**config.mk**
```make
export PLATFORM = ihp-sg13g2
export DESIGN_NAME = pwm_light_driver
export DESIGN_NICKNAME = d
export VERILOG_FILES = /design/src/rtl/pwm_light_driver.sv
export SDC_FILE = /design/constraint.sdc
export NUM_CORES = 1
export LEC_CHECK = 0
export ABC_AREA = 1
export BUFFER_PORTS_ARGS = -buffer_cell sg13g2_buf_1
export CORE_AREA = 18 18 97 100
export CTS_BUF_LIST = sg13g2_buf_4
export CTS_CLUSTER_DIAMETER = 40
export CTS_CLUSTER_SIZE = 7
export DETAILED_ROUTE_END_ITERATION = 7
export DIE_AREA = 0 0 115 118
export PLACE_DENSITY = 0.64
export SKIP_CTS_REPAIR_TIMING = 1
export SLEW_MARGIN = 25
export SYNTH_ARGS = -nofsm -noshare
export SYNTH_HDL_FRONTEND = slang
export SYNTH_SLANG_ARGS = --single-unit
```
**constraint.sdc**
```tcl
create_clock -name i_clk -period 1.22 [get_ports i_clk]
set_input_delay 0.183 -clock i_clk [delete_from_list [all_inputs] [get_ports i_clk]]
set_output_delay 0.183 -clock i_clk [all_outputs]
set_load 0.01 [all_outputs]
```
**src/rtl/pwm_light_driver.sv**
```systemverilog
// ---------------------------------------------------------------------------
// pwm_light_driver : turns a 0..4 light level into a glitch-free PWM drive,
//                    with an optional stepped fade between duty levels.
// Revision 1.0 - initial release
// ---------------------------------------------------------------------------
`default_nettype none

module pwm_light_driver #(
  parameter int unsigned CLK_DIV      = 100,
  parameter int unsigned PWM_BITS     = 8,
  parameter bit          FADE_EN      = 1'b1,
  parameter int unsigned STEP         = 16,
  parameter int unsigned RAMP_PERIODS = 4
) (
  input  logic                i_clk,
  input  logic                i_reset,
  input  logic [2:0]          i_lightState,
  output logic                o_pwm,
  output logic [PWM_BITS:0]   o_duty,
  output logic                o_busy,
  output logic                o_periodEnd
);

  localparam int DW = PWM_BITS + 1;
  localparam int PW = (CLK_DIV > 1) ? $clog2(CLK_DIV) : 1;
  localparam int RW = (RAMP_PERIODS > 1) ? $clog2(RAMP_PERIODS) : 1;

  logic [2:0]          level;
  logic [PW-1:0]       prescale;
  logic [PWM_BITS-1:0] pwm_cnt;
  logic [RW-1:0]       ramp_cnt;
  logic [RW-1:0]       ramp_next;
  logic [DW-1:0]       duty;
  logic [DW-1:0]       duty_next;
  logic [DW-1:0]       target;
  logic                tick;
  logic                period_end;
  logic                pwm_q;
  logic                busy_q;
  logic                period_end_q;

  // Level 4 lands exactly on 2^PWM_BITS, which keeps the output solidly on.
  always_comb begin
    target = '0;
    if (level <= 3'd4) begin
      target = DW'(level) << (PWM_BITS - 2);
    end
  end

  assign tick       = (prescale == PW'(CLK_DIV - 1));
  assign period_end = tick && (pwm_cnt == {PWM_BITS{1'b1}});

  generate
    if (FADE_EN) begin : g_fade
      always_comb begin
        duty_next = duty;
        ramp_next = '0;
        if (duty != target) begin
          if (ramp_cnt != RW'(RAMP_PERIODS - 1)) begin
            ramp_next = ramp_cnt + 1'b1;
          end else if (target > duty) begin
            // Clamp the last step so the ramp lands on the target exactly.
            duty_next = (32'(target - duty) <= 32'(STEP)) ? target : duty + DW'(STEP);
          end else begin
            duty_next = (32'(duty - target) <= 32'(STEP)) ? target : duty - DW'(STEP);
          end
        end
      end
    end else begin : g_jump
      always_comb begin
        duty_next = target;
        ramp_next = '0;
      end
    end
  endgenerate

  always_ff @(posedge i_clk or posedge i_reset) begin
    if (i_reset) begin
      level        <= '0;
      prescale     <= '0;
      pwm_cnt      <= '0;
      ramp_cnt     <= '0;
      duty         <= '0;
      pwm_q        <= 1'b0;
      busy_q       <= 1'b0;
      period_end_q <= 1'b0;
    end else begin
      level <= i_lightState;
      if (tick) begin
        prescale <= '0;
        pwm_cnt  <= pwm_cnt + 1'b1;
      end else begin
        prescale <= prescale + 1'b1;
      end
      // Duty only moves on the period boundary so a pulse is never cut short.
      if (period_end) begin
        duty     <= duty_next;
        ramp_cnt <= ramp_next;
      end
      pwm_q        <= ({1'b0, pwm_cnt} < duty);
      busy_q       <= (duty != target);
      period_end_q <= period_end;
    end
  end

  assign o_pwm       = pwm_q;
  assign o_duty      = duty;
  assign o_busy      = busy_q;
  assign o_periodEnd = period_end_q;

endmodule

`default_nettype wire

```
# [Word level (Yosys, flattened, before mapping)]
# Cells that the tools add are included.
[totals] register_bits=32 latchBits=0 ram_bits=0 mem_bits_ro=0 inputBits=5 word_cells=34 memories=0
[classes] addsub=7 multipliers=0 div=0 magnitude_cmp=5 n_eq_ne=4 shift=0 muxes=7 bitwise=1 n_reduce_logical=2
[ops] operator="$le A32 B5 Y1 const B" n=2
[ops] operator="$mux W9" n=4
[ops] operator="$sub A9 B9 Y10" n=2
[ops] operator="$add A9 B5 Y9 const B" n=1
[ops] operator="$gt A9 B9 Y1" n=1
[ops] operator="$lt A8 B9 Y1" n=1
[ops] operator="$ne A9 B9 Y1" n=1
[ops] operator="$sub A9 B5 Y9 const B" n=1
[ops] operator="$add A8 B1 Y8 const B" n=1
[ops] operator="$eq A8 B8 Y1 const B" n=1
[ops] operator="$add A7 B1 Y7 const B" n=1
[ops] operator="$eq A7 B7 Y1 const B" n=1
[ops] operator="$mux W7" n=1
[ops] operator="$mux W2" n=2
[ops] operator="$le A3 B3 Y1 const B" n=1
[ops] operator="$reduce_and A3 Y1" n=1
[ops] operator="$add A2 B1 Y2 const B" n=1
[ops] operator="$ne A2 B2 Y1 const B" n=1
[ops] operator="$logic_and A1 B1 Y1" n=1
[ops] operator="$not A1 Y1" n=1

# [Depth between registers and ports, before layout]
# Gate-level depths: netlist (run 1).
[logic_depth] ltp_word=6 mapped_depth=12 ltp_nobuf=12

# [Least setup slack after synthesis (run 1)]
# OpenSTA, ideal clock, no wires.
[synth_path] path_type="register -> register" startpoint="register duty[6], in the netlist o_duty[6]" endpoint="register duty[6], in the netlist o_duty[6]" setup_ns=0.119 arrival_time_ns=0.938 required_ns=1.101 path_slack_ns=0.162 path_stages_with_launch=12 n_path_buf=0 period_less_slack_ns=1.058 cell_sequence="dfrbpq_1 -> inv_1 -> nand2_1 -> nand2_1 -> nand2_1 -> nor2_2 -> nand2_2 -> inv_2 -> nor3_2 -> inv_4 -> nand2_1 -> nand2_1"
[synth_between] elab_chain_len=4 elab_cells_between_ends=12 classes_between="4 x add/sub; 3 x order compare; 1 x eq/ne; 3 x mux; 1 x reduce/logical"
[synth_rtl] element="start: declaration" line="33" rtl="logic [DW-1:0] duty;"
[synth_rtl] element="start signal: assignment" line="97" rtl="duty <= duty_next;"
[synth_rtl] element="$sub A9 B9 Y10 (on tied branches)" line="65, 63"
[synth_rtl] element="$le A32 B5 Y1 (on tied branches)" line="65, 63"
[synth_rtl] element="$mux W9 (on tied branches)" line="65, 63"
[synth_rtl] element="$mux W9" line="61" rtl="end else if (target > duty) begin"
# Several ways; a longest one is shown, not always the timed one.
# A chain may end at the register's enable or synchronous reset.

# [Worst setup path after layout (run 1)]
[layout_path] startpoint="register level[2]" endpoint="register duty[6], in the netlist o_duty[6]"
[layout_between] elab_chain_len=6 elab_cells_between_ends=12 classes_between="2 x add/sub; 4 x order compare; 1 x eq/ne; 4 x mux; 1 x reduce/logical"
[layout_rtl] element="start: declaration" line="28" rtl="logic [2:0] level;"
[layout_rtl] element="start signal: assignment" line="88" rtl="level <= i_lightState;"
[layout_rtl] element="$le A3 B3 Y1" line="45" rtl="if (level <= 3'd4) begin"
[layout_rtl] element="$mux W9 *" line="45"
[layout_rtl] element="$sub A9 B9 Y10 (on tied branches)" line="65, 63"
[layout_rtl] element="$le A32 B5 Y1 (on tied branches)" line="65, 63"
[layout_rtl] element="$mux W9 (on tied branches)" line="65, 63"
[layout_rtl] element="$mux W9" line="61"
# Mark *: on every way between the ends. The rest lies on a longest branch, timed or not.

==> metrics.txt, run 1 <==
# TYPE chip_impl_metric gauge
chip_impl_info{name="cts-root-buf",value="sg13g2_buf_4"} 1
chip_impl_metric{name="core.rowCount",unit=""} 21
chip_impl_metric{name="synth_top_area_share",unit="%"} 51.3
chip_impl_metric{name="ys_seq_elements",unit=""} 28
chip_impl_info{name="worst_r2r_endpoint",value="o_duty[6]"} 1
chip_impl_info{name="timing.hold.worst.class",value="input port to flip-flop"} 1
chip_impl_metric{name="die_width",unit="um"} 115
chip_impl_metric{name="wire_per_inst",unit="um"} 20.2
chip_impl_metric{name="reg2reg_depth",unit=""} 12
chip_impl_metric{name="synth-seq-area-share",unit="%"} 51.3
chip_impl_metric{name="gp_congestion",unit=""} 0.504
chip_impl_metric{name="layoutNonFillerInstCount",unit=""} 208
chip_impl_info{name="crit-reg2reg-launch",value="level[2]"} 1
chip_impl_info{name="path_common_cell",value="sg13g2_nand2_1"} 1
chip_impl_metric{name="reg2reg_slack",unit="ns"} 0.08
chip_impl_metric{name="relSlewSlack",unit="%"} 90.8
chip_impl_metric{name="number_of_antenna_violations_at_the_first_check_in_global_routing",unit=""} 0
chip_impl_metric{name="final_hold_viol_count",unit=""} 0
chip_impl_metric{name="netlist_instances",unit=""} 175
chip_impl_metric{name="p_leak",unit="nW"} 213
chip_impl_info{name="cell_taking_the_most_area_after_synthesis",value="sg13g2_dfrbpq_1"} 1
chip_impl_metric{name="via_count",unit=""} 1175
chip_impl_metric{name="h-tree-depth",unit=""} 2
chip_impl_metric{name="num-nets-final",unit=""} 215
chip_impl_metric{name="final.setup_skew",unit="ns"} 0.00413
chip_impl_metric{name="cts_buffer_depth",unit=""} 2
chip_impl_metric{name="critPathMaxStageDelay",unit="ns"} 0.22
chip_impl_metric{name="drc_errors",unit=""} 0
chip_impl_metric{name="clock.fmax",unit="MHz"} 873
chip_impl_metric{name="setup_viol_count_final",unit=""} 0
chip_impl_info{name="crit_family",value="simple AND/OR/NAND/NOR gates"} 1
chip_impl_metric{name="drt_iter0_markers",unit=""} 50
chip_impl_metric{name="grt.metal4_usage",unit="%"} 0.136
chip_impl_metric{name="number_of_i_o_pins",unit=""} 17
chip_impl_metric{name="min_delay_path_depth",unit=""} 1
chip_impl_metric{name="placed_cells",unit=""} 197
chip_impl_metric{name="numPortBuffers",unit=""} 12
chip_impl_metric{name="clk_transition_reported_paths",unit="ns"} 0.05
chip_impl_metric{name="cts_sinks",unit=""} 28
chip_impl_metric{name="required",unit="ns"} 1.30
chip_impl_metric{name="transition_at_the_pin_with_the_smallest_max_transition_slack",unit="ns"} 0.231
chip_impl_metric{name="final_layout_size_suffix_gt1_share",unit="%"} 16.3
chip_impl_info{name="crit_path_start_kind",value="flip-flop"} 1
chip_impl_metric{name="p_seq_share",unit="%"} 75.8
chip_impl_info{name="busiest_layer",value="Metal2"} 1
chip_impl_info{name="result_of_the_run",value="completed"} 1
chip_impl_metric{name="cts_made_buffers",unit=""} 5
chip_impl_metric{name="number_of_global_route_vias_before_repair",unit=""} 1142
chip_impl_info{name="min_from",value="i_lightState[0]"} 1
chip_impl_metric{name="combinationalPowerShare",unit="%"} 4.0
chip_impl_metric{name="pre_cts_ws",unit="ns"} 0.0301
chip_impl_metric{name="num_tap_cells",unit=""} 0
chip_impl_metric{name="power_density",unit="nW/um^2"} 545
chip_impl_metric{name="place.detailed.hpwl",unit="mm"} 3.32
chip_impl_metric{name="switchingPower",unit="uW"} 226
chip_impl_metric{name="post-route-worst-setup-slack",unit="ns"} 0.0751
chip_impl_metric{name="global_route_wire_length_before_repair",unit="mm"} 6.64
chip_impl_info{name="post_synth_main_area_contributors",value="sg13g2_dfrbpq_1 51%, sg13g2_nand2_1 12%, sg13g2_xnor2_1 6.0%"} 1
chip_impl_metric{name="maximum_number_of_pins_on_one_net_before_global_route_repair",unit=""} 9
chip_impl_info{name="critical_path_class",value="flip-flop to flip-flop"} 1
chip_impl_metric{name="p_sw_share",unit="%"} 13.9
chip_impl_metric{name="floorplan.die_area",unit="um^2"} 13600
chip_impl_metric{name="syn2layout_area_growth",unit="%"} 11.8
chip_impl_metric{name="final_cycle_share",unit="%"} 93.8
chip_impl_metric{name="critical_path_buf_inv_count",unit=""} 1
chip_impl_metric{name="clock_power_share",unit="%"} 20.2
chip_impl_metric{name="p_int",unit="mW"} 1.40
chip_impl_metric{name="syn-mean-instance-area",unit="um^2"} 15.3
chip_impl_metric{name="finalMaxSlewViolations",unit=""} 0
chip_impl_metric{name="synthesis.yosys.warnings",unit=""} 1
chip_impl_info{name="tritoncts",value="built"} 1
chip_impl_metric{name="critical_path_arrival",unit="ns"} 1.22
chip_impl_info{name="critical_path.endpoint_type",value="flip-flop"} 1
chip_impl_metric{name="die-height",unit="um"} 118
chip_impl_metric{name="use_metal2",unit="%"} 12.0
chip_impl_metric{name="minimum_hold_slack",unit="ns"} 0.0659
chip_impl_metric{name="mappedNetlistArea",unit="um^2"} 2670
chip_impl_metric{name="clk_latency",unit="ns"} 0.19
chip_impl_metric{name="fp.coreArea",unit="um^2"} 6250
chip_impl_metric{name="vias_per_cell",unit=""} 5.65
chip_impl_metric{name="initial_utilization",unit="%"} 42.8
chip_impl_metric{name="synth_cell_type_count",unit=""} 23
chip_impl_metric{name="number_of_max_fanout_violations_in_the_final_report",unit=""} 0
chip_impl_metric{name="global_route.usage.metal3",unit="%"} 6.05
chip_impl_metric{name="postRouteWirelength",unit="mm"} 4.21
chip_impl_metric{name="crit_path_max_fanout",unit=""} 6
chip_impl_metric{name="cap_violations",unit=""} 0
chip_impl_metric{name="fill_count",unit=""} 387
chip_impl_metric{name="drtPass1Iterations",unit=""} 4
chip_impl_metric{name="antenna_left",unit=""} 0
chip_impl_metric{name="grt-ovfl-total",unit=""} 0
chip_impl_metric{name="total_power",unit="mW"} 1.63
chip_impl_metric{name="grtUsageTotal",unit="%"} 4.40
chip_impl_info{name="timing.critical_path.slowest_stage_cell",value="sg13g2_dfrbpq_2"} 1
chip_impl_metric{name="worst_ir_drop_vdd",unit="mV"} 4.01
chip_impl_info{name="cp_cell_sequence",value="inv_8 -> nand2_1 -> nand2_1 -> nand2_1 -> nand2_1 -> nor2_2 -> nand2_2 -> nand2_1 -> nand3_1 -> nand2_1 -> nand2_1 -> nand2_1"} 1
chip_impl_info{name="min_to",value="level[0]"} 1
chip_impl_metric{name="layout.core_utilization",unit="%"} 47.9
chip_impl_metric{name="diodes",unit=""} 0
chip_impl_metric{name="layout_min_cycle_time",unit="ns"} 1.14
[synthesized netlist by cell type]
cell / instances
sg13g2_nand2_1: 45
sg13g2_dfrbpq_1: 28
sg13g2_inv_1: 17
sg13g2_nand3_1: 16
sg13g2_xnor2_1: 11
sg13g2_nand2_2: 7
sg13g2_nor2_1: 6
sg13g2_nor2_2: 6
sg13g2_a21oi_1: 5
sg13g2_nor2b_1: 5
sg13g2_buf_1: 4
sg13g2_o21ai_1: 4
sg13g2_a22oi_1: 3
sg13g2_inv_2: 3
sg13g2_nor3_1: 3
sg13g2_xor2_1: 3
sg13g2_nand4_1: 2
sg13g2_nor3_2: 2
sg13g2_a21o_1: 1
sg13g2_inv_4: 1
sg13g2_inv_8: 1
sg13g2_nand2b_1: 1
sg13g2_tielo: 1
[power by group through the flow]
stage | clock network, mW | logic, mW | registers [mW]
after CTS | 0.339 | 0.0608 | 1.23
after global routing | 0.370 | 0.0734 | 1.23
after global placement | 0 | 0.0593 | 1.25
after floorplan | 0 | 0.0450 | 1.25
after detailed placement | 0 | 0.0607 | 1.25
final | 0.329 | 0.0656 | 1.23
[how the worst max path moves through the flow]
stage / depth (start not counted) / slack, ns / from / end
floorplan: 11 / 0.16 / o_duty[6] / o_duty[6]
global placement: 7 / 0.03 / pwm_cnt[0] / o_duty[6]
detailed placement: 10 / 0.03 / o_duty[8] / o_duty[6]
CTS: 10 / 0.01 / o_duty[8] / o_duty[6]
global route: 12 / -0.01 / level[2] / o_duty[7]
finish: 12 / 0.08 / level[2] / o_duty[6]
[state kept, by name, indices dropped and copies added, names as in the netlist]
| name | cells |
|---|---|
| pwm_cnt | 8 |
| prescale | 7 |
| o_busy | 1 |
| level | 3 |
| o_periodEnd | 1 |
| ramp_cnt | 2 |
| o_pwm | 1 |
| o_duty | 5 |
[final cells by class]
| class | count | area [um^2] | share of cell area, % |
|---|---|---|---|
| Sequential cell | 28 | 1380 | 46.2 |
| Multi-Input combinational cell | 120 | 1140 | 38.0 |
| Timing Repair Buffer | 29 | 227 | 7.58 |
| Inverter | 22 | 143 | 4.79 |
| Clock buffer | 5 | 72.6 | 2.43 |
| Tie cell | 4 | 29.0 | 0.971 |
[logic make-up after synthesis]
family / synth area share, %
buffers and inverters: 6.45
AO/OA/AOI/OAI: 4.74
other: 0.271
AND/OR/NAND/NOR: 29.6
XOR/XNOR: 7.60
flip-flops: 51.3
[stage by stage]
stage          setup TNS (ns)  instance area (um^2)
3_3_place_gp                0                  2830
2_1_floorplan               0                  2700
3_5_place_dp                0                  2830
6_report                    0                  2990
5_1_grt               -0.0323                  2990
4_1_cts                     0                  2910
[cell usage in the layout, fill, tap and decap left out, drive strengths merged]
| cell type | instances |
|---|---|
| nand4 | 2 |
| dfrbpq | 28 |
| xor2 | 3 |
| nand2b | 1 |
| a21oi | 5 |
| nor3 | 5 |
| nand2 | 52 |
| nor2 | 12 |
| nand3 | 16 |
| tielo | 4 |
| nor2b | 5 |
| inv | 22 |
| o21ai | 4 |
| a21o | 1 |
| xnor2 | 11 |
| a22oi | 3 |
| buf | 34 |
[per-layer routing]
metal / wire (um) / vias to the layer above
Metal5: 0 / -
Metal4: 166 / 0
Metal1: - / 638
Metal3: 1620 / 28
Metal2: 2420 / 509
No activity file was read; power rests on OpenSTA's default activity.
==> inputs of run 2 (changes only) <==
- CELL_PAD_IN_SITES_DETAIL_PLACEMENT: unset -> 1
- CELL_PAD_IN_SITES_GLOBAL_PLACEMENT: unset -> 1
- CORE_AREA: 18 18 97 100 -> 20 20 99 102
- DIE_AREA: 0 0 115 118 -> 0 0 119 122
- PLACE_DENSITY: 0.64 -> 0.78
==> run 2 against run 1 <==
Compared with the run above: die area grew 7.0%; first-iteration DRC count decreased by 10%; worst setup slack worse by 0.037 ns; register-to-register slack got worse by 0.04 ns; power grew 0.31%; combinational power rose by 4.1%; via count rose by 1.3%; count of clock-buffer cells in the layout unchanged; clock skew shrank 0.0020 ns; clock power about the same; hold slack gained 0.0012 ns; highest routed layer unchanged.
==> metrics.txt, run 2 (same netlist as run 1, synthesis figures left out) <==
# TYPE chip_impl_metric gauge
chip_impl_metric{name="maximum_number_of_pins_on_one_net_before_global_route_repair",unit=""} 9
chip_impl_metric{name="transition_at_the_pin_with_the_smallest_max_transition_slack",unit="ns"} 0.258
chip_impl_metric{name="layout_min_cycle_time",unit="ns"} 1.18
chip_impl_metric{name="final.setup_skew",unit="ns"} 0.00215
chip_impl_metric{name="diodes",unit=""} 0
chip_impl_metric{name="cap_violations",unit=""} 0
chip_impl_metric{name="drc_errors",unit=""} 0
chip_impl_info{name="critical_path.endpoint_type",value="flip-flop"} 1
chip_impl_metric{name="initial_utilization",unit="%"} 44.9
chip_impl_info{name="crit_path_start_kind",value="flip-flop"} 1
chip_impl_metric{name="postPlaceCellArea",unit="um^2"} 2830
chip_impl_metric{name="number_of_i_o_pins",unit=""} 17
chip_impl_metric{name="setup_viol_count_final",unit=""} 0
chip_impl_metric{name="final_cycle_share",unit="%"} 96.9
chip_impl_metric{name="syn2layout_area_growth",unit="%"} 14.8
chip_impl_metric{name="largest_register_ffs",unit=""} 8
chip_impl_metric{name="numPortBuffers",unit=""} 12
chip_impl_metric{name="cts_made_buffers",unit=""} 5
chip_impl_metric{name="power_density",unit="nW/um^2"} 532
chip_impl_info{name="tritoncts",value="built"} 1
chip_impl_metric{name="num_tap_cells",unit=""} 0
chip_impl_metric{name="grtUsageTotal",unit="%"} 4.65
chip_impl_metric{name="die-height",unit="um"} 122
chip_impl_metric{name="layout.core_utilization",unit="%"} 51.6
chip_impl_metric{name="floorplan.die_area",unit="um^2"} 14500
chip_impl_metric{name="number_of_global_route_vias_before_repair",unit=""} 1239
chip_impl_info{name="rsz0062_at_grt",value="true"} 1
chip_impl_metric{name="antenna_left",unit=""} 0
chip_impl_metric{name="cts_sinks",unit=""} 28
chip_impl_metric{name="via_count",unit=""} 1190
chip_impl_metric{name="place.detailed.hpwl",unit="mm"} 3.56
chip_impl_metric{name="final_hold_viol_count",unit=""} 0
chip_impl_metric{name="die_width",unit="um"} 119
chip_impl_metric{name="relSlewSlack",unit="%"} 89.7
chip_impl_metric{name="final_layout_size_suffix_gt1_share",unit="%"} 22.2
chip_impl_metric{name="fin_area",unit="um^2"} 3070
chip_impl_info{name="largest_register",value="pwm_cnt"} 1
chip_impl_metric{name="postRouteWirelength",unit="mm"} 4.58
chip_impl_metric{name="crit_path_max_fanout",unit=""} 6
chip_impl_metric{name="clk_transition_reported_paths",unit="ns"} 0.05
chip_impl_metric{name="p_leak",unit="nW"} 172
chip_impl_metric{name="post-route-worst-setup-slack",unit="ns"} 0.0383
chip_impl_metric{name="drtPass1Iterations",unit=""} 4
chip_impl_metric{name="num-nets-final",unit=""} 219
chip_impl_metric{name="cts_buffer_depth",unit=""} 2
chip_impl_metric{name="fill_count",unit=""} 418
chip_impl_metric{name="critical_path_arrival",unit="ns"} 1.26
chip_impl_metric{name="fp.coreArea",unit="um^2"} 5950
chip_impl_metric{name="number_of_antenna_violations_at_the_first_check_in_global_routing",unit=""} 0
chip_impl_metric{name="vias_per_cell",unit=""} 5.61
chip_impl_metric{name="grt-ovfl-total",unit=""} 0
chip_impl_metric{name="h-tree-depth",unit=""} 2
chip_impl_info{name="layout.cells.most_common_list",value="34 x sg13g2_nand2_1, 30 x sg13g2_buf_1, 21 x sg13g2_dfrbpq_1"} 1
chip_impl_metric{name="finalMaxSlewViolations",unit=""} 0
chip_impl_info{name="critical_path_class",value="flip-flop to flip-flop"} 1
chip_impl_metric{name="core.rowCount",unit=""} 20
chip_impl_metric{name="required",unit="ns"} 1.30
chip_impl_metric{name="pre_cts_ws",unit="ns"} -0.0490
chip_impl_info{name="result_of_the_run",value="completed"} 1
chip_impl_metric{name="drt_iter0_markers",unit=""} 45
chip_impl_metric{name="gp_congestion",unit=""} 0.489
chip_impl_info{name="cts-root-buf",value="sg13g2_buf_4"} 1
chip_impl_metric{name="clock.fmax",unit="MHz"} 846
chip_impl_info{name="timing.hold.worst.class",value="input port to flip-flop"} 1
chip_impl_metric{name="wire_per_inst",unit="um"} 21.6
chip_impl_metric{name="worst_ir_drop_vdd",unit="mV"} 4.58
chip_impl_metric{name="global_route_wire_length_before_repair",unit="mm"} 7.43
chip_impl_metric{name="clk_latency",unit="ns"} 0.19
chip_impl_metric{name="number_of_max_fanout_violations_in_the_final_report",unit=""} 0
chip_impl_info{name="mostFrequentLayoutCell",value="sg13g2_nand2_1"} 1
run 2: changes by cell type in the layout (fill, tap and decap cells not counted), moves of 2 or more:
cell | before | now
sg13g2_dfrbpq_2 | 5 | 7
sg13g2_nand2_2 | 9 | 18
sg13g2_buf_1 | 28 | 30
sg13g2_nand2_1 | 43 | 34
sg13g2_buf_2 | 0 | 2
sg13g2_dfrbpq_1 | 23 | 21
run 2: routing by layer:
metal	global-route usage, %	vias to the layer above	routed length [um]
Metal5	0	-	0
Metal4	0	0	60
Metal3	7.00	16	1900
Metal2	12.4	529	2620
Metal1	-	645	-
run 2: per-stage QoR:
step / hold WS, ns / std cells / TNS [ns] / total power [mW]
finish: 0.0671 / 212 / 0 / 1.63
global route: 0.0539 / 212 / -0.240 / 1.68
CTS: 0.0610 / 201 / -0.262 / 1.63
detailed placement: 0.268 / 196 / -0.176 / 1.31
global placement: 0.267 / 196 / 0 / 1.31
floorplan: 0.215 / 178 / 0 / 1.29
run 2: final timing paths:
kind | cells past startpoint | slack, ns | endpoint | start
setup / recovery | 9 | 0.04 | o_duty[5] | pwm_cnt[1]
hold / removal | 1 | 0.07 | level[1] | i_lightState[1]
setup reg to reg | 9 | 0.04 | o_duty[5] | pwm_cnt[1]
hold reg to reg | 1 | 0.28 | pwm_cnt[3] | pwm_cnt[3]
max in group asynchronous | 3 | 0.64 | o_pwm | i_reset
min in group asynchronous | 2 | 0.29 | pwm_cnt[5] | i_reset
run 2: final cells by class:
type                       instances  area (um^2)  share of cell area [%]
clock buffer                       5         72.6                    2.36
inverter                          22          154                    5.02
multi-input combinational        120         1170                    38.1
timing repair buffer              33          259                    8.45
tie                                4         29.0                   0.946
sequential                        28         1380                    45.1
run 2: worst max-delay path: stages, from the launching register on:
cell	delay, ns
sg13g2_dfrbpq_2	0.20
sg13g2_nand4_1	0.16
sg13g2_buf_2	0.12
sg13g2_nor3_2	0.09
sg13g2_nand4_1	0.14
sg13g2_nor3_2	0.13
sg13g2_buf_8	0.12
sg13g2_inv_8	0.03
sg13g2_nand2_1	0.03
sg13g2_nand2_1	0.05
run 2: where the power goes:
group          internal (mW)  switching, mW
logic                 0.0216         0.0467
clock network          0.152          0.180
registers               1.23        0.00395
==> inputs of run 3 (changes only) <==
- PLACE_DENSITY: 0.78 -> unset
- PLACE_DENSITY_LB_ADDON: unset -> 0.1
==> run 3 against run 2 <==
Compared with the run above: sequential cell count did not move; highest routed layer unchanged; first-iteration DRC count fell by 6.7%; power rose by 0.36%; fmax rose by 2.6%; die area did not move.
==> metrics.txt, run 3 (same netlist as run 1, synthesis figures left out) <==
# TYPE chip_impl_metric gauge
chip_impl_info{name="result_of_the_run",value="completed"} 1
chip_impl_metric{name="number_of_i_o_pins",unit=""} 17
chip_impl_info{name="routed.top_layer",value="Metal4"} 1
chip_impl_metric{name="fp.coreArea",unit="um^2"} 5950
chip_impl_metric{name="drc_errors",unit=""} 0
chip_impl_metric{name="p_int",unit="mW"} 1.40
chip_impl_metric{name="die-height",unit="um"} 122
chip_impl_metric{name="largest_register_ffs",unit=""} 8
chip_impl_info{name="timing.hold.worst.class",value="input port to flip-flop"} 1
chip_impl_metric{name="cts_buffer_depth",unit=""} 2
chip_impl_metric{name="number_of_antenna_violations_at_the_first_check_in_global_routing",unit=""} 0
chip_impl_metric{name="clock_power_share",unit="%"} 20.4
chip_impl_metric{name="worst_ir_drop_vdd",unit="mV"} 6.06
chip_impl_metric{name="number_of_global_route_vias_before_repair",unit=""} 1215
chip_impl_info{name="rsz0062_at_grt",value="true"} 1
chip_impl_metric{name="relSlewSlack",unit="%"} 90.9
chip_impl_metric{name="switchingPower",unit="uW"} 235
chip_impl_metric{name="drtPass1Iterations",unit=""} 4
chip_impl_metric{name="total_power",unit="mW"} 1.64
chip_impl_metric{name="clk_latency",unit="ns"} 0.20
chip_impl_metric{name="wl_metal4",unit="um"} 17
chip_impl_info{name="critical_path.endpoint_type",value="flip-flop"} 1
chip_impl_metric{name="global_route_wire_length_before_repair",unit="mm"} 7.86
chip_impl_metric{name="finalMaxSlewViolations",unit=""} 0
chip_impl_metric{name="via_count",unit=""} 1196
chip_impl_metric{name="p_sw_share",unit="%"} 14.3
chip_impl_metric{name="wire_per_inst",unit="um"} 23.4
chip_impl_metric{name="postPlaceCellArea",unit="um^2"} 2820
chip_impl_metric{name="transition_at_the_pin_with_the_smallest_max_transition_slack",unit="ns"} 0.228
chip_impl_metric{name="grt-ovfl-total",unit=""} 0
chip_impl_metric{name="reg2reg_slack",unit="ns"} 0.07
chip_impl_metric{name="h-tree-depth",unit=""} 2
chip_impl_metric{name="critical_path_arrival",unit="ns"} 1.23
chip_impl_metric{name="final_layout_size_suffix_gt1_share",unit="%"} 22.0
chip_impl_info{name="mostFrequentLayoutCell",value="sg13g2_nand2_1"} 1
chip_impl_metric{name="gp_congestion",unit=""} 0.508
chip_impl_metric{name="die_width",unit="um"} 119
chip_impl_metric{name="register_area",unit="um^2"} 1390
chip_impl_info{name="tritoncts",value="built"} 1
chip_impl_metric{name="cap_violations",unit=""} 0
chip_impl_metric{name="required",unit="ns"} 1.30
chip_impl_metric{name="multi_input_logic_area",unit="um^2"} 1160
chip_impl_metric{name="minimum_hold_slack",unit="ns"} 0.0676
chip_impl_metric{name="cts_made_buffers",unit=""} 5
chip_impl_metric{name="number_of_max_fanout_violations_in_the_final_report",unit=""} 0
chip_impl_metric{name="layout_min_cycle_time",unit="ns"} 1.15
chip_impl_metric{name="syn2layout_area_growth",unit="%"} 13.5
chip_impl_metric{name="place.detailed.hpwl",unit="mm"} 3.75
chip_impl_info{name="layout.cells.most_common_list",value="35 x sg13g2_nand2_1, 28 x sg13g2_buf_1, 19 x sg13g2_dfrbpq_1"} 1
chip_impl_metric{name="crit_path_max_fanout",unit=""} 6
chip_impl_metric{name="power_density",unit="nW/um^2"} 540
chip_impl_metric{name="post-route-worst-setup-slack",unit="ns"} 0.0687
chip_impl_metric{name="detailroute.wirelength.metal3",unit="mm"} 1.85
chip_impl_metric{name="final_cycle_share",unit="%"} 94.4
chip_impl_metric{name="setup_viol_count_final",unit=""} 0
chip_impl_metric{name="core.rowCount",unit=""} 20
chip_impl_metric{name="tns",unit="ns"} 0
chip_impl_info{name="crit_path_start_kind",value="flip-flop"} 1
chip_impl_info{name="min_from",value="i_lightState[2]"} 1
chip_impl_info{name="critical_path_class",value="flip-flop to flip-flop"} 1
chip_impl_metric{name="floorplan.die_area",unit="um^2"} 14500
chip_impl_info{name="cts-root-buf",value="sg13g2_buf_4"} 1
chip_impl_metric{name="drt_iter0_markers",unit=""} 42
chip_impl_info{name="min_to",value="level[2]"} 1
chip_impl_metric{name="cts_sinks",unit=""} 28
chip_impl_metric{name="numPortBuffers",unit=""} 12
chip_impl_metric{name="vias_per_cell",unit=""} 5.72
chip_impl_metric{name="diodes",unit=""} 0
chip_impl_metric{name="postRouteWirelength",unit="mm"} 4.89
chip_impl_metric{name="clk_transition_reported_paths",unit="ns"} 0.05
chip_impl_metric{name="p_leak",unit="nW"} 175
chip_impl_metric{name="clock.fmax",unit="MHz"} 869
chip_impl_info{name="cp-startpoint",value="pwm_cnt[1]"} 1
chip_impl_metric{name="final_hold_viol_count",unit=""} 0
chip_impl_metric{name="initial_utilization",unit="%"} 44.9
chip_impl_info{name="worst_r2r_endpoint",value="o_duty[7]"} 1
chip_impl_metric{name="grtUsageTotal",unit="%"} 5.02
chip_impl_metric{name="maximum_number_of_pins_on_one_net_before_global_route_repair",unit=""} 9
chip_impl_metric{name="fill_count",unit=""} 415
chip_impl_info{name="largest_register",value="pwm_cnt"} 1
chip_impl_metric{name="pre_cts_ws",unit="ns"} 0.00984
chip_impl_metric{name="num_tap_cells",unit=""} 0
chip_impl_metric{name="num-nets-final",unit=""} 216
chip_impl_metric{name="reg2reg_depth",unit=""} 8
chip_impl_metric{name="fin_area",unit="um^2"} 3040
chip_impl_metric{name="antenna_left",unit=""} 0
chip_impl_metric{name="final.setup_skew",unit="ns"} 0.00704
chip_impl_metric{name="combinationalPowerShare",unit="%"} 4.3
chip_impl_info{name="crit-reg2reg-launch",value="pwm_cnt[1]"} 1
chip_impl_metric{name="min_delay_path_depth",unit=""} 1
chip_impl_metric{name="p_seq_share",unit="%"} 75.3
chip_impl_metric{name="detail_route.wirelength.metal2",unit="mm"} 3.02
## run 3: changes by cell type in the layout (fill, tap and decap cells not counted), sizes merged
cell,change
buf,-3
## run 3: metrics by stage
step	instances	utilization, %
CTS	200	48.6
finish	209	51.0
detailed placement	195	47.4
global route	209	51.0
floorplan	178	-
global placement	195	47.4
## run 3: metal layers
layer   track usage [%]  vias to the layer above
Metal5                0                        -
Metal3             6.53                        6
Metal2             14.8                      550
Metal4                0                        0
Metal1                -                      640
## run 3: area by class of cell
cell class	count	area share, %
clock buffer	5	2.39
inverter	22	4.96
multi-input combinational	120	38.2
sequential	28	45.7
tie	4	0.956
timing repair buffer	30	7.77
## run 3: power by group through the flow
| stage | Sequential [mW] | Clock, mW | Combinational (mW) |
|---|---|---|---|
| floorplan | 1.25 | 0 | 0.0450 |
| global placement | 1.25 | 0 | 0.0595 |
| detailed placement | 1.25 | 0 | 0.0619 |
| CTS | 1.23 | 0.347 | 0.0621 |
| global route | 1.23 | 0.377 | 0.0781 |
| finish | 1.24 | 0.334 | 0.0699 |
## run 3: critical path, cell delays in order, from the launching register on
cell	delay, ns
sg13g2_dfrbpq_2	0.20
sg13g2_nand4_1	0.18
sg13g2_nor3_1	0.14
sg13g2_nand4_1	0.16
sg13g2_nor3_2	0.14
sg13g2_buf_8	0.11
sg13g2_inv_8	0.03
sg13g2_nand2_1	0.03
sg13g2_nand2_1	0.05
## run 3: worst max path at each step
| stage | to | slack [ns] |
|---|---|---|
| 5_1_grt | o_duty[6] | -0.02 |
| 4_1_cts | o_duty[5] | -0.005 |
| 3_5_place_dp | o_duty[5] | 0.01 |
| 2_1_floorplan | o_duty[6] | 0.16 |
| 6_report | o_duty[7] | 0.07 |
| 3_3_place_gp | o_duty[5] | 0.05 |
